===== src/rtl/instruction_fetch_unit.sv =====
// IF stage: owns the PC, fetches over a READ/BUSYWAIT handshake into a small prefetch FIFO.
// Optional build macro FETCH_MISALIGN_CHECK_EN adds MISALIGN_FAULT and the S_HALT trap.
//
// state      | meaning
// -----------+----------------------------------------------------------------
// S_FETCH    | normal prefetch; pushes completed words into the FIFO
// S_DISCARD  | wrong-path request still outstanding; address held, data dropped
// S_HALT     | misaligned redirect seen; fetch stopped until RESET
module instruction_fetch_unit #(
    parameter logic [31:0] RESET_PC   = 32'h0000_0000,
    parameter int          FIFO_DEPTH = 2
) (
    input  logic        CLK,
    input  logic        RESET,
    output logic        IMEM_READ,
    output logic [31:0] IMEM_ADDR,
    input  logic [31:0] IMEM_READDATA,
    input  logic        IMEM_BUSYWAIT,
    input  logic        BRANCH_TAKEN,
    input  logic [31:0] BRANCH_TARGET,
    input  logic        STALL,
    output logic        VALID_OUT,
    output logic [31:0] INSTR_OUT,
    output logic [31:0] PC_OUT,
    output logic [24:0] IMM_FIELD
`ifdef FETCH_MISALIGN_CHECK_EN
    ,
    output logic        MISALIGN_FAULT
`endif
);

    localparam int                PTR_W   = $clog2(FIFO_DEPTH);
    localparam int                CNT_W   = PTR_W + 1;
    localparam logic [CNT_W-1:0]  DEPTH_C = CNT_W'(FIFO_DEPTH);
    localparam logic [31:0]       NOP     = 32'h0000_0013;

    typedef enum logic [1:0] {
        S_FETCH   = 2'd0,
        S_DISCARD = 2'd1,
        S_HALT    = 2'd2
    } state_t;

    state_t             state;
    logic [31:0]        fetch_pc;
    logic [31:0]        target_q;
    logic               halt_pend;
    logic [PTR_W-1:0]   rd_ptr;
    logic [PTR_W-1:0]   wr_ptr;
    logic [CNT_W-1:0]   count;
    logic [31:0]        pc_mem  [FIFO_DEPTH];
    logic [31:0]        ins_mem [FIFO_DEPTH];

    logic               misalign;
    logic [31:0]        target_eff;
    logic               pop;
    logic               do_pop;
    logic               push;
    logic               flush;
    logic               done;
    logic               outstanding;
    logic               unused_tgt_lsb;

    // Low target bits never reach the PC; they only feed the misalign check.
    assign target_eff     = {BRANCH_TARGET[31:2], 2'b00};
    assign unused_tgt_lsb = ^BRANCH_TARGET[1:0];
`ifdef FETCH_MISALIGN_CHECK_EN
    logic fault_q;
    assign misalign       = BRANCH_TARGET[1:0] != 2'b00;
    assign MISALIGN_FAULT = fault_q;
`else
    assign misalign       = 1'b0;
`endif

    assign VALID_OUT = count != '0;
    assign INSTR_OUT = VALID_OUT ? ins_mem[rd_ptr] : NOP;
    assign PC_OUT    = VALID_OUT ? pc_mem[rd_ptr]  : 32'h0;
    assign IMM_FIELD = INSTR_OUT[31:7];

    assign pop = VALID_OUT && !STALL;

    always_comb begin
        IMEM_READ = 1'b0;
        if (!RESET) begin
            case (state)
                S_FETCH:   IMEM_READ = (count != DEPTH_C) || pop;
                S_DISCARD: IMEM_READ = 1'b1;
                default:   IMEM_READ = 1'b0;
            endcase
        end
    end

    assign IMEM_ADDR   = fetch_pc;
    assign done        = IMEM_READ && !IMEM_BUSYWAIT;
    assign outstanding = IMEM_READ && IMEM_BUSYWAIT;
    assign flush       = BRANCH_TAKEN && (state != S_HALT);
    assign push        = done && (state == S_FETCH) && !BRANCH_TAKEN;
    assign do_pop      = pop && !flush;

    always_ff @(posedge CLK) begin
        if (RESET) begin
            state     <= S_FETCH;
            fetch_pc  <= RESET_PC;
            target_q  <= RESET_PC;
            halt_pend <= 1'b0;
            rd_ptr    <= '0;
            wr_ptr    <= '0;
            count     <= '0;
`ifdef FETCH_MISALIGN_CHECK_EN
            fault_q   <= 1'b0;
`endif
        end else begin
            if (flush) begin
                rd_ptr <= '0;
                wr_ptr <= '0;
                count  <= '0;
            end else begin
                if (push) begin
                    pc_mem[wr_ptr]  <= fetch_pc;
                    ins_mem[wr_ptr] <= IMEM_READDATA;
                    wr_ptr          <= wr_ptr + 1'b1;
                end
                if (do_pop)
                    rd_ptr <= rd_ptr + 1'b1;
                case ({push, do_pop})
                    2'b10:   count <= count + 1'b1;
                    2'b01:   count <= count - 1'b1;
                    default: count <= count;
                endcase
            end

`ifdef FETCH_MISALIGN_CHECK_EN
            if (flush && misalign)
                fault_q <= 1'b1;
`endif

            case (state)
                S_FETCH: begin
                    if (BRANCH_TAKEN) begin
                        if (outstanding) begin
                            // Old address must stay on the bus until memory answers.
                            state     <= S_DISCARD;
                            target_q  <= target_eff;
                            halt_pend <= misalign;
                        end else if (misalign) begin
                            state <= S_HALT;
                        end else begin
                            fetch_pc <= target_eff;
                        end
                    end else if (push) begin
                        fetch_pc <= fetch_pc + 32'd4;
                    end
                end
                S_DISCARD: begin
                    if (BRANCH_TAKEN) begin
                        target_q  <= target_eff;
                        halt_pend <= halt_pend || misalign;
                    end
                    if (done) begin
                        if (halt_pend || (BRANCH_TAKEN && misalign))
                            state <= S_HALT;
                        else begin
                            state    <= S_FETCH;
                            fetch_pc <= BRANCH_TAKEN ? target_eff : target_q;
                        end
                    end
                end
                S_HALT:  state <= S_HALT;
                default: state <= S_FETCH;
            endcase
        end
    end

endmodule


===== config.mk =====
export PLATFORM = asap7
export DESIGN_NAME = instruction_fetch_unit
export DESIGN_NICKNAME = d
export VERILOG_FILES = /design/src/rtl/instruction_fetch_unit.sv
export SDC_FILE = /design/constraint.sdc
export NUM_CORES = 1
export LEC_CHECK = 0
export BUFFER_PORTS_ARGS = -buffer_cell BUFx3_ASAP7_75t_R
export CORE_ASPECT_RATIO = 1.2
export CORE_UTILIZATION = 35
export CORNER = BC
export CTS_BUF_LIST = BUFx4_ASAP7_75t_R BUFx8_ASAP7_75t_R
export DETAILED_ROUTE_END_ITERATION = 6
export PLACE_DENSITY_LB_ADDON = 0.15
export SKIP_CTS_REPAIR_TIMING = 1
export SLEW_MARGIN = 10
export SYNTH_ARGS = -nofsm -noshare
export SYNTH_HDL_FRONTEND = slang
export SYNTH_SLANG_ARGS = --single-unit

===== constraint.sdc =====
# times in ps, capacitances in fF
create_clock -name CLK -period 310 [get_ports CLK]
set_input_delay 31 -clock CLK [delete_from_list [all_inputs] [get_ports CLK]]
set_output_delay 31 -clock CLK [all_outputs]
set_load 1 [all_outputs]

==> results.tsv, run 1 <==
stage	metric	value	unit
critical_path	Worst path max stage delay	54	ps
critical_path	crit-path cells	NAND2x1, BUFx3, OA211x2, BUFx3	
drt	DR vias/cell	6.72	
critical_path	CP top delay family	buffers and inverters	
drt	final antenna-violating net count	0	
critical_path	setup slack, reg-to-reg	50	ps
logic_synthesis	Synth async-reset ratio	0	
drt	vias	10329	
cts	CTS root buf	BUFx8	
critical_path	CP Max Fanout	65	
logic_synthesis	syn_area_per_cell	0.123	sq um
place	routability cong.	0.535	
critical_path	CP Capture Type	output pin	
floorplan	initial core utilization	0.355	
cts	clock-pin transition on the worst setup and hold timing paths	17	ps
power_and_ir_drop	Tot Pwr	2.45	mW
layout	share of cells above drive strength 1	0.420	
timing	RSZ-0062 raised after global routing	false	
flow_run	max cap viols	0	
timing	Fmax	3.66	GHz
layout	Layout Nets	1429	
drt	router iterations before antenna repair	4	
critical_path	crit-path most repeated cell	BUFx3	
timing	Worst Skew	4.58	ps
layout	Final Core Density	0.415	
logic_synthesis	register area share after synthesis	0.398	
logic_synthesis	Netlist cell types	32	
timing	Worst slew margin	0.528	
global_route	total track usage	0.0788	
layout	Area Growth Syn to Fin	17.1	%
cts	Sink Count	199	
logic_synthesis	main flop type after synthesis	DFFHQNx1	
power_and_ir_drop	power density over cell area	14300	mW/mm^2
global_route	first-pass GRT wire length	4990	microns
drt	per-cell routed wire length	2.14	microns
timing	Max Slew Vio Count	0	
floorplan	Die Ht	24.4	microns
power_and_ir_drop	Pleak	115	nW
critical_path	critical path type	flop to output pin	
drt	initial drt markers	189	
place	IO buf count	189	
power_and_ir_drop	Max VDD drop	0.00475	V
logic_synthesis	Mapped Nets	1251	
hold_path	Hold/Removal Path Class	input pin to flop	
drt	DRT Wirelength	3290	microns
timing	Final Cycle Share	0.882	
critical_path	Arr. time, crit path	242	ps
place	hpwl dp	2320	microns
floorplan	die area	503	sq um
logic_synthesis	Synth Warn #	1	
global_route	number of global-route vias before repair	9145	
cts	Num CTS Buffers	17	
run_status	status	finished clean	
global_route	GRT overflow	0	
global_route	largest net degree at the start of global routing	66	
timing	post-route minimum period	273	ps
timing	Slew @ Worst Pin	151	ps
floorplan	I/O pin count	192	
cts	Skew-Pair Late Insertion Delay	52	ps
critical_path	CP Launch Type	flop	
layout	Finished Layout Cells	1537	
floorplan	CORE AREA	411	sq um
critical_path	Worst Path Required	279	ps
critical_path	WP buf/inv	2	
timing	# setup viols final	0	
logic_synthesis	cells after synthesis	1182	
cts	CTS tree	built	
logic_synthesis	number of synthesized register bits	199	
timing	final worst slack	36.5	ps
timing	TNS Setup	0	ps
logic_synthesis	synthesized cell area	146	sq um
place	dpl ws	52.0	ps
floorplan	Die X	20.6	microns
cts	H-tree depth	4	
place	dpl cells	1440	
floorplan	Core Rows	82	
drt	drc violations	0	
layout	antenna cells	0	
critical_path	Slowest-stage cell, CP	OA211x2	
timing	Final Hold Viols	0	
cts	Max clock buf depth	2	
final timing paths:
check / startpoint / to / cells after the start
worst min register to register: pc_mem[0][14] / pc_mem[0][14] / 1
worst min-delay path: IMEM_READDATA[4] / ins_mem[0][4] / 3
worst max register to register: IMEM_ADDR[5] / IMEM_ADDR[29] / 6
worst max-delay path: count[0] / IMM_FIELD[21] / 4
synthesized netlist by cell type (all sizes together), types with 4 or more instances:
library cell / count / area share
AOI221: 5 / 0.0070
AO221: 9 / 0.0090
OR3: 39 / 0.023
BUF: 123 / 0.063
OA211: 80 / 0.064
OA21: 52 / 0.036
DFFHQN: 199 / 0.40
NOR2: 56 / 0.034
OR4: 19 / 0.013
AND2: 75 / 0.045
AO21: 88 / 0.053
AND4: 6 / 0.0042
OR5: 4 / 0.0032
OR2: 42 / 0.025
AND3: 16 / 0.0096
XNOR2: 5 / 0.0055
OAI21: 11 / 0.0088
AOI211: 5 / 0.0060
AOI21: 69 / 0.055
AO32: 7 / 0.0056
NAND2: 147 / 0.088
INV: 118 / 0.036
cell type report:
type                    instances  area, sq um
clock buffers                  20         3.43
clock inverters                12         1.37
fillers                      2139          240
inverters                     118         5.19
multi-input cells             742         73.5
flip-flops and latches        199         58.1
well taps                     164         4.78
repair buffers                282         24.5
metal layers:
metal	vias up	GRT usage	routed length [microns]
M7	-	0	0
M6	0	0	0
M5	0	0.0238	104
M4	82	0.0275	240
M3	398	0.149	1500
M2	5599	0.186	1440
M1	4250	-	-
registers in the layout, indices dropped and copies added, names as in the netlist, named ones only:
signal / count
pc_mem: 64
state: 2
ins_mem: 64
wr_ptr: 1
rd_ptr: 1
IMEM_ADDR: 32
count: 2
target_q: 32
report_power, final:
part	internal, mW	switching [mW]	total, mW	leakage, nW
Clock	0.312	0.381	0.692	3.87
Sequential	1.18	0.104	1.29	31.7
Combinational	0.266	0.203	0.469	79.6
Total	1.76	0.688	2.45	115
stage by stage:
stage	hold slack (ps)	instance area, sq um
global placement	37.3	161
detailed placement	37.6	161
CTS	-12.1	166
finish	3.63	171
floorplan	34.6	146
global route	0.628	171
worst register-to-register path, delay by kind of cell, from the launching register on:
family	cells	stage delay (ps)
and+or+nand+nor	5	182
AOI/OAI and AO/OA	1	11
DFF	1	52
cell families (layout without fill, tap and decap cells):
| logic type | Yosys count | in the layout | synth area share |
|---|---|---|---|
| buffers and inverters | 241 | 432 | 0.0986 |
| AO/OA/AOI/OAI | 329 | 329 | 0.248 |
| AND/OR/NAND/NOR | 406 | 406 | 0.248 |
| XOR/XNOR | 7 | 7 | 0.00770 |
| flip-flops | 199 | 199 | 0.398 |
cell usage in the layout, fill, tap and decap left out, types with 2 or more instances in the layout:
cell / Yosys / routed
BUFx8: 0 / 19
AOI221x1: 5 / 5
OR4x1: 19 / 19
XNOR2x2: 5 / 5
AO21x1: 88 / 88
NOR3x1: 2 / 2
OR2x2: 42 / 42
INVx3: 1 / 2
INVx4: 0 / 3
AND3x1: 16 / 16
INVx1: 117 / 117
AOI211x1: 5 / 5
AND4x2: 0 / 2
INVx6: 0 / 4
AO32x1: 7 / 7
BUFx6f: 2 / 7
OR3x1: 38 / 38
OR5x1: 4 / 4
NOR2x1: 55 / 55
INVx2: 0 / 2
AO22x1: 2 / 2
BUFx2: 118 / 65
NAND2x1: 147 / 147
DFFHQNx1: 199 / 198
AND2x2: 75 / 75
BUFx3: 2 / 209
OAI21x1: 11 / 11
OA21x2: 52 / 52
AND4x1: 6 / 4
AO221x1: 9 / 9
XOR2x2: 2 / 2
AOI21x1: 69 / 69
OA211x2: 80 / 80
No activity file was read; power rests on OpenSTA's default activity.
==> run 2: changes to the inputs <==
Settings changed: ABC_AREA from default to 1.
==> results.tsv, run 2 <==
stage	metric	value	unit	change
run_status	status	finished clean		unchanged
critical_path	crit-path most repeated cell	BUFx3		unchanged
timing	RSZ-0062 raised after global routing	false		unchanged
timing	Worst Skew	5.09	ps	was 4.58 ps
global_route	GRT overflow	0		unchanged
layout	share of cells above drive strength 1	0.361		was 0.420
logic_synthesis	top cell type's share of synthesized area	0.375		was 0.398
critical_path	Crit. Startpoint	count[0]		unchanged
layout	Area Growth Syn to Fin	14.9	%	was 17.1%
power_and_ir_drop	Tot Pwr	2.56	mW	was 2.45 mW
layout	Final Core Density	0.410		was 0.415
floorplan	die area	530	sq um	was 503 sq um
drt	final antenna-violating net count	0		unchanged
global_route	largest net degree at the start of global routing	65		was 66
floorplan	I/O pin count	192		unchanged
critical_path	crit-path cells	AND2x2, BUFx3, AO21x1, AOI21x1, BUFx3		was NAND2x1, BUFx3, OA211x2, BUFx3
layout	Layout Nets	1475		was 1429
layout	top flop regs	ins_mem: 64 flops, pc_mem: 64 flops		unchanged
timing	Final Hold Viols	0		unchanged
logic_synthesis	number of synthesized register bits	199		unchanged
drt	vias	10577		was 10329
place	IO buf count	189		unchanged
logic_synthesis	Synth area leaders	DFFHQNx1 (38%), NAND2x1 (11%), OA21x2 (10%)		was DFFHQNx1 (40%), NAND2x1 (8.8%), OA211x2 (6.4%)
floorplan	CORE AREA	434	sq um	was 411 sq um
layout	antenna cells	0		unchanged
timing	Slew @ Worst Pin	126	ps	was 151 ps
cts	Skew-Pair Late Insertion Delay	53	ps	was 52 ps
cts	Max clock buf depth	2		unchanged
drt	per-cell routed wire length	2.16	microns	was 2.14 microns
power_and_ir_drop	Pleak	111	nW	was 115 nW
cts	H-tree depth	4		unchanged
cts	Num CTS Buffers	17		unchanged
drt	DR WL M3	1580	microns	was 1500 microns
critical_path	Worst Path Required	279	ps	about the same
timing	Fmax	3.64	GHz	was 3.66 GHz
flow_run	max cap viols	0		unchanged
global_route	number of global-route vias before repair	9691		was 9145
logic_synthesis	Netlist cell types	32		unchanged
place	hpwl dp	2460	microns	was 2320 microns
drt	initial drt markers	126		was 189
drt	M4 wire length	213	microns	was 240 microns
logic_synthesis	count leader, synth	DFFHQNx1		unchanged
timing	Max Slew Vio Count	0		unchanged
logic_synthesis	synthesized cell area	155	sq um	was 146 sq um
logic_synthesis	cells after synthesis	1239		was 1182
critical_path	CP Capture Type	output pin		unchanged
critical_path	Arr. time, crit path	243	ps	was 242 ps
global_route	first-pass GRT wire length	5300	microns	was 4990 microns
drt	router iterations before antenna repair	3		was 4
drt	DR vias/cell	6.66		was 6.72
drt	DRT Wirelength	3420	microns	was 3290 microns
floorplan	Die X	21.2	microns	was 20.6 microns
logic_synthesis	main flop type after synthesis	DFFHQNx1		unchanged
layout	most frequent cells in the layout	BUFx3 (207), DFFHQNx1 (198), NAND2x1 (186), OA21x2 (157), INVx1 (112)		was BUFx3 (209), DFFHQNx1 (198), NAND2x1 (147), INVx1 (117), AO21x1 (88)
logic_synthesis	Synth top cells by count	DFFHQNx1 (199), NAND2x1 (187), OA21x2 (157)		was DFFHQNx1 (199), NAND2x1 (147), BUFx2 (118)
layout	fin area	178	sq um	was 171 sq um
drt	drc violations	0		unchanged
timing	TNS Setup	0	ps	unchanged
critical_path	CP Max Fanout	32		was 65
critical_path	CP Launch Type	flop		unchanged
power_and_ir_drop	power density over cell area	14400	mW/mm^2	was 14300 mW/mm^2
timing	post-route minimum period	274	ps	was 273 ps
floorplan	initial core utilization	0.357		was 0.355
timing	# setup viols final	0		unchanged
drt	M2 Routed Length	1530	microns	was 1440 microns
timing	Final Cycle Share	0.885		was 0.882
logic_synthesis	syn_area_per_cell	0.125	sq um	was 0.123 sq um
critical_path	critical path type	flop to output pin		unchanged
floorplan	Die Ht	25.0	microns	was 24.4 microns
critical_path	Worst path max stage delay	53	ps	was 54 ps
logic_synthesis	post-synth top area cell	DFFHQNx1		unchanged
logic_synthesis	Mapped Nets	1308		was 1251
global_route	total track usage	0.0794		was 0.0788
logic_synthesis	Synth Warn #	1		unchanged
cts	CTS tree	built		unchanged
hold_path	Hold/Removal Path Class	input pin to flop		unchanged
timing	Worst slew margin	0.608		was 0.528
cts	Sink Count	199		unchanged
floorplan	Core Rows	84		was 82
place	routability cong.	0.548		was 0.535
hold_path	min-delay src	BRANCH_TARGET[3]		was IMEM_READDATA[4]
cts	clock-pin transition on the worst setup and hold timing paths	16	ps	was 17 ps
power_and_ir_drop	Max VDD drop	0.00502	V	was 0.00475 V
critical_path	Slowest-stage cell, CP	DFFHQNx1		was OA211x2
logic_synthesis	register area share after synthesis	0.375		was 0.398
logic_synthesis	Synth async-reset ratio	0		unchanged
layout	commonest non-fill, non-tap cell in the layout	BUFx3		unchanged
critical_path	reg2reg start	state[0]		was IMEM_ADDR[5]
place	area post-placement	170	sq um	was 161 sq um
cts	CTS root buf	BUFx8		unchanged
## run 2: cell types whose count changed after synthesis, sizes merged, moves of 13 or more
cell,change
AND2,-35
AO21,+14
AOI21,+34
AOI22,+13
BUF,-15
NAND2,+43
NOR2,+36
OA21,+105
OA211,-77
OAI21,+40
OR2,-41
OR3,-39
OR4,-19
## run 2: area by class of cell
type | instances | area (sq um)
timing repair buffer | 256 | 22.7
tap | 168 | 4.90
clock buffer | 20 | 3.43
clock inverter | 12 | 1.55
multi-input combinational | 812 | 81.6
fill | 2243 | 256
inverter | 120 | 5.42
sequential | 199 | 58.0
## run 2: layer usage
| metal | part of all wire | global-route usage | up-vias |
|---|---|---|---|
| M1 | - | - | 4367 |
| M2 | 0.45 | 0.191 | 5687 |
| M3 | 0.46 | 0.151 | 424 |
| M4 | 0.062 | 0.0215 | 99 |
| M5 | 0.030 | 0.0235 | 0 |
| M6 | 0 | 0 | 0 |
| M7 | 0 | 0 | - |
## run 2: report_power, final
group          switching (mW)  internal (mW)
sequential              0.118           1.19
clock                   0.381          0.311
combinational           0.258          0.306
total                   0.758           1.81
## run 2: logic make-up (layout without fill, tap and decap cells)
logic type | after synthesis | count (layout) | synth area share
AOI/OAI and AO/OA | 453 | 453 | 0.316
and+or+nand+nor | 355 | 355 | 0.207
buffers and inverters | 228 | 408 | 0.0973
DFF | 199 | 199 | 0.375
xor gates and xnor gates | 4 | 4 | 0.00415
## run 2: through the flow
| step | hold slack, ps | std cells | worst slack (ps) |
|---|---|---|---|
| after floorplan | 36.6 | 1239 | 89.0 |
| after global placement | 41.0 | 1516 | 43.7 |
| after detailed placement | 41.3 | 1516 | 41.9 |
| after CTS | -10.9 | 1548 | 32.0 |
| after global routing | 0.270 | 1587 | 22.4 |
| final | 2.25 | 1587 | 35.5 |
## run 2: worst paths after layout
kind | endpoint | slack [ps] | cells past startpoint
max | INSTR_OUT[8] | 36 | 5
min | target_q[3] | 2 | 4
max reg2reg | target_q[18] | 41 | 9
min reg2reg | target_q[0] | 42 | 2
## run 2: critical path, delay by kind of cell (launching register included)
family	cells	cell delay, ps
AOI/OAI and AO/OA	2	38
and+or+nand+nor	1	35
DFF	1	53
buffers and inverters	2	54
==> run 3: changes to the inputs <==
Settings changed: CORE_UTILIZATION 35 to 47.
==> results.tsv, run 3 (synthesis results as in run 2) <==
stage	metric	value	unit	change
run_status	status	finished clean		unchanged
critical_path	crit-path cells	AND2x4, BUFx6f, AO21x1, AOI21x1, BUFx3		was AND2x2, BUFx3, AO21x1, AOI21x1, BUFx3
cts	CTS tree	built		unchanged
drt	initial drt markers	190		was 126
flow_run	max cap viols	0		unchanged
cts	clock-pin transition on the worst setup and hold timing paths	17	ps	was 16 ps
place	area post-placement	169	sq um	was 170 sq um
critical_path	CP Capture Type	output pin		unchanged
global_route	largest net degree at the start of global routing	65		unchanged
critical_path	WP buf/inv	2		unchanged
critical_path	CP Max Fanout	33		was 32
cts	CTS root buf	BUFx4		was BUFx8
critical_path	Worst path max stage delay	54	ps	was 53 ps
drt	DR vias/cell	6.79		was 6.66
layout	Layout Nets	1540		was 1475
drt	DRT Wirelength	3180	microns	was 3420 microns
critical_path	CP Launch Type	flop		unchanged
place	dpl ws	59.4	ps	was 41.9 ps
cts	Skew-Pair Late Insertion Delay	62	ps	was 53 ps
timing	final worst slack	32.7	ps	was 35.5 ps
timing	post-route minimum period	277	ps	was 274 ps
timing	Worst Skew	4.59	ps	was 5.09 ps
critical_path	Crit. Startpoint	count[0]		unchanged
critical_path	Slowest-stage cell, CP	DFFHQNx1		unchanged
drt	final antenna-violating net count	0		unchanged
critical_path	CP Depth	5		unchanged
cts	Num CTS Buffers	17		unchanged
critical_path	critical path type	flop to output pin		unchanged
floorplan	Die X	18.6	microns	was 21.2 microns
timing	hold slack	4.42	ps	was 2.25 ps
place	IO buf count	189		unchanged
critical_path	CP top delay family	flip-flops		was buffers and inverters
critical_path	R2R depth	9		unchanged
hold_path	hold path cells	5		was 4
hold_path	Hold/Removal Path Class	input pin to flop		unchanged
place	routability cong.	0.548		about the same
timing	Slew @ Worst Pin	118	ps	was 126 ps
power_and_ir_drop	Max VDD drop	0.00656	V	was 0.00502 V
layout	Finished Layout Cells	1629		was 1587
critical_path	Worst Path Required	279	ps	about the same
layout	top flop regs	ins_mem: 64 flops, pc_mem: 64 flops		unchanged
power_and_ir_drop	power density over cell area	14100	mW/mm^2	was 14400 mW/mm^2
drt	vias	11060		was 10577
layout	fin area	181	sq um	was 178 sq um
global_route	total track usage	0.0933		was 0.0794
global_route	number of global-route vias before repair	9706		was 9691
layout	antenna cells	0		unchanged
hold_path	min-delay src	BRANCH_TARGET[4]		was BRANCH_TARGET[3]
critical_path	Arr. time, crit path	246	ps	was 243 ps
timing	Final Hold Viols	0		unchanged
timing	Fmax	3.61	GHz	was 3.64 GHz
layout	share of cells above drive strength 1	0.388		was 0.361
timing	TNS Setup	0	ps	unchanged
place	dpl cells	1497		was 1516
floorplan	initial core utilization	0.475		was 0.357
cts	Max clock buf depth	2		unchanged
layout	commonest non-fill, non-tap cell in the layout	BUFx3		unchanged
global_route	GRT overflow	0		unchanged
floorplan	Core Rows	73		was 84
floorplan	die area	406	sq um	was 530 sq um
timing	# setup viols final	0		unchanged
drt	per-cell routed wire length	1.95	microns	was 2.16 microns
drt	router iterations before antenna repair	4		was 3
floorplan	Die Ht	21.9	microns	was 25.0 microns
floorplan	I/O pin count	192		unchanged
place	hpwl dp	2290	microns	was 2460 microns
cts	Sink Count	199		unchanged
layout	Layout fillers	1769		was 2243
layout	Final Core Density	0.557		was 0.410
critical_path	reg2reg start	count[0]		was state[0]
timing	Final Cycle Share	0.895		was 0.885
timing	RSZ-0062 raised after global routing	false		unchanged
timing	Worst slew margin	0.632		was 0.608
floorplan	CORE AREA	326	sq um	was 434 sq um
timing	Max Slew Vio Count	0		unchanged
power_and_ir_drop	Tot Pwr	2.56	mW	about the same
layout	Area Growth Syn to Fin	17.2	%	was 14.9%
global_route	first-pass GRT wire length	4910	microns	was 5300 microns
cts	H-tree depth	4		unchanged
power_and_ir_drop	Pleak	113	nW	was 111 nW
layout	most frequent cells in the layout	BUFx3 (208), DFFHQNx1 (198), NAND2x1 (186), OA21x2 (157), INVx1 (112)		was BUFx3 (207), DFFHQNx1 (198), NAND2x1 (186), OA21x2 (157), INVx1 (112)
drt	drc violations	0		unchanged
==> run 3: worst register-to-register path, stage delays in order (launching register included) <==
cell and delay, ps:
DFFHQNx1 54, NAND2x1 19, OA21x2 25, NAND2x2 13, NOR2x2 18, INVx3 10, OR2x6 38, BUFx6f 35
NAND2x1 19, OA21x2 17
==> run 3: final timing paths <==
check                  end  slack (ps)
min            target_q[4]           4
max             PC_OUT[17]          33
min reg2reg    target_q[1]          42
max reg2reg  ins_mem[1][8]          55
==> run 3: cell type report <==
type                            count  area (sq um)  share of cell area
Timing Repair Buffer              321          27.3               0.151
Tap cell                          146          4.26              0.0235
Multi-Input combinational cell    812          81.6               0.450
Sequential cell                   199          58.0               0.320
Clock inverter                     10          1.06             0.00587
Clock buffer                       21          3.53              0.0195
Inverter                          120          5.42              0.0299
==> run 3: where the power goes <==
group / switching (mW) / internal, mW / leakage (nW) / total, mW
clock network: 0.357 / 0.312 / 3.68 / 0.669
logic: 0.262 / 0.318 / 80.2 / 0.580
registers: 0.119 / 1.19 / 29.6 / 1.31
total: 0.738 / 1.82 / 113 / 2.56
==> run 3: layer usage <==
metal  global-route usage  routed length (microns)  part of all wire  vias up
M7                      0                        0                 0        -
M6                      0                        0                 0        0
M5                 0.0246                       79             0.025        0
M4                 0.0279                      233             0.073       93
M3                  0.186                     1540              0.48      476
M2                  0.217                     1330              0.42     5995
M1                      -                        -                 -     4496
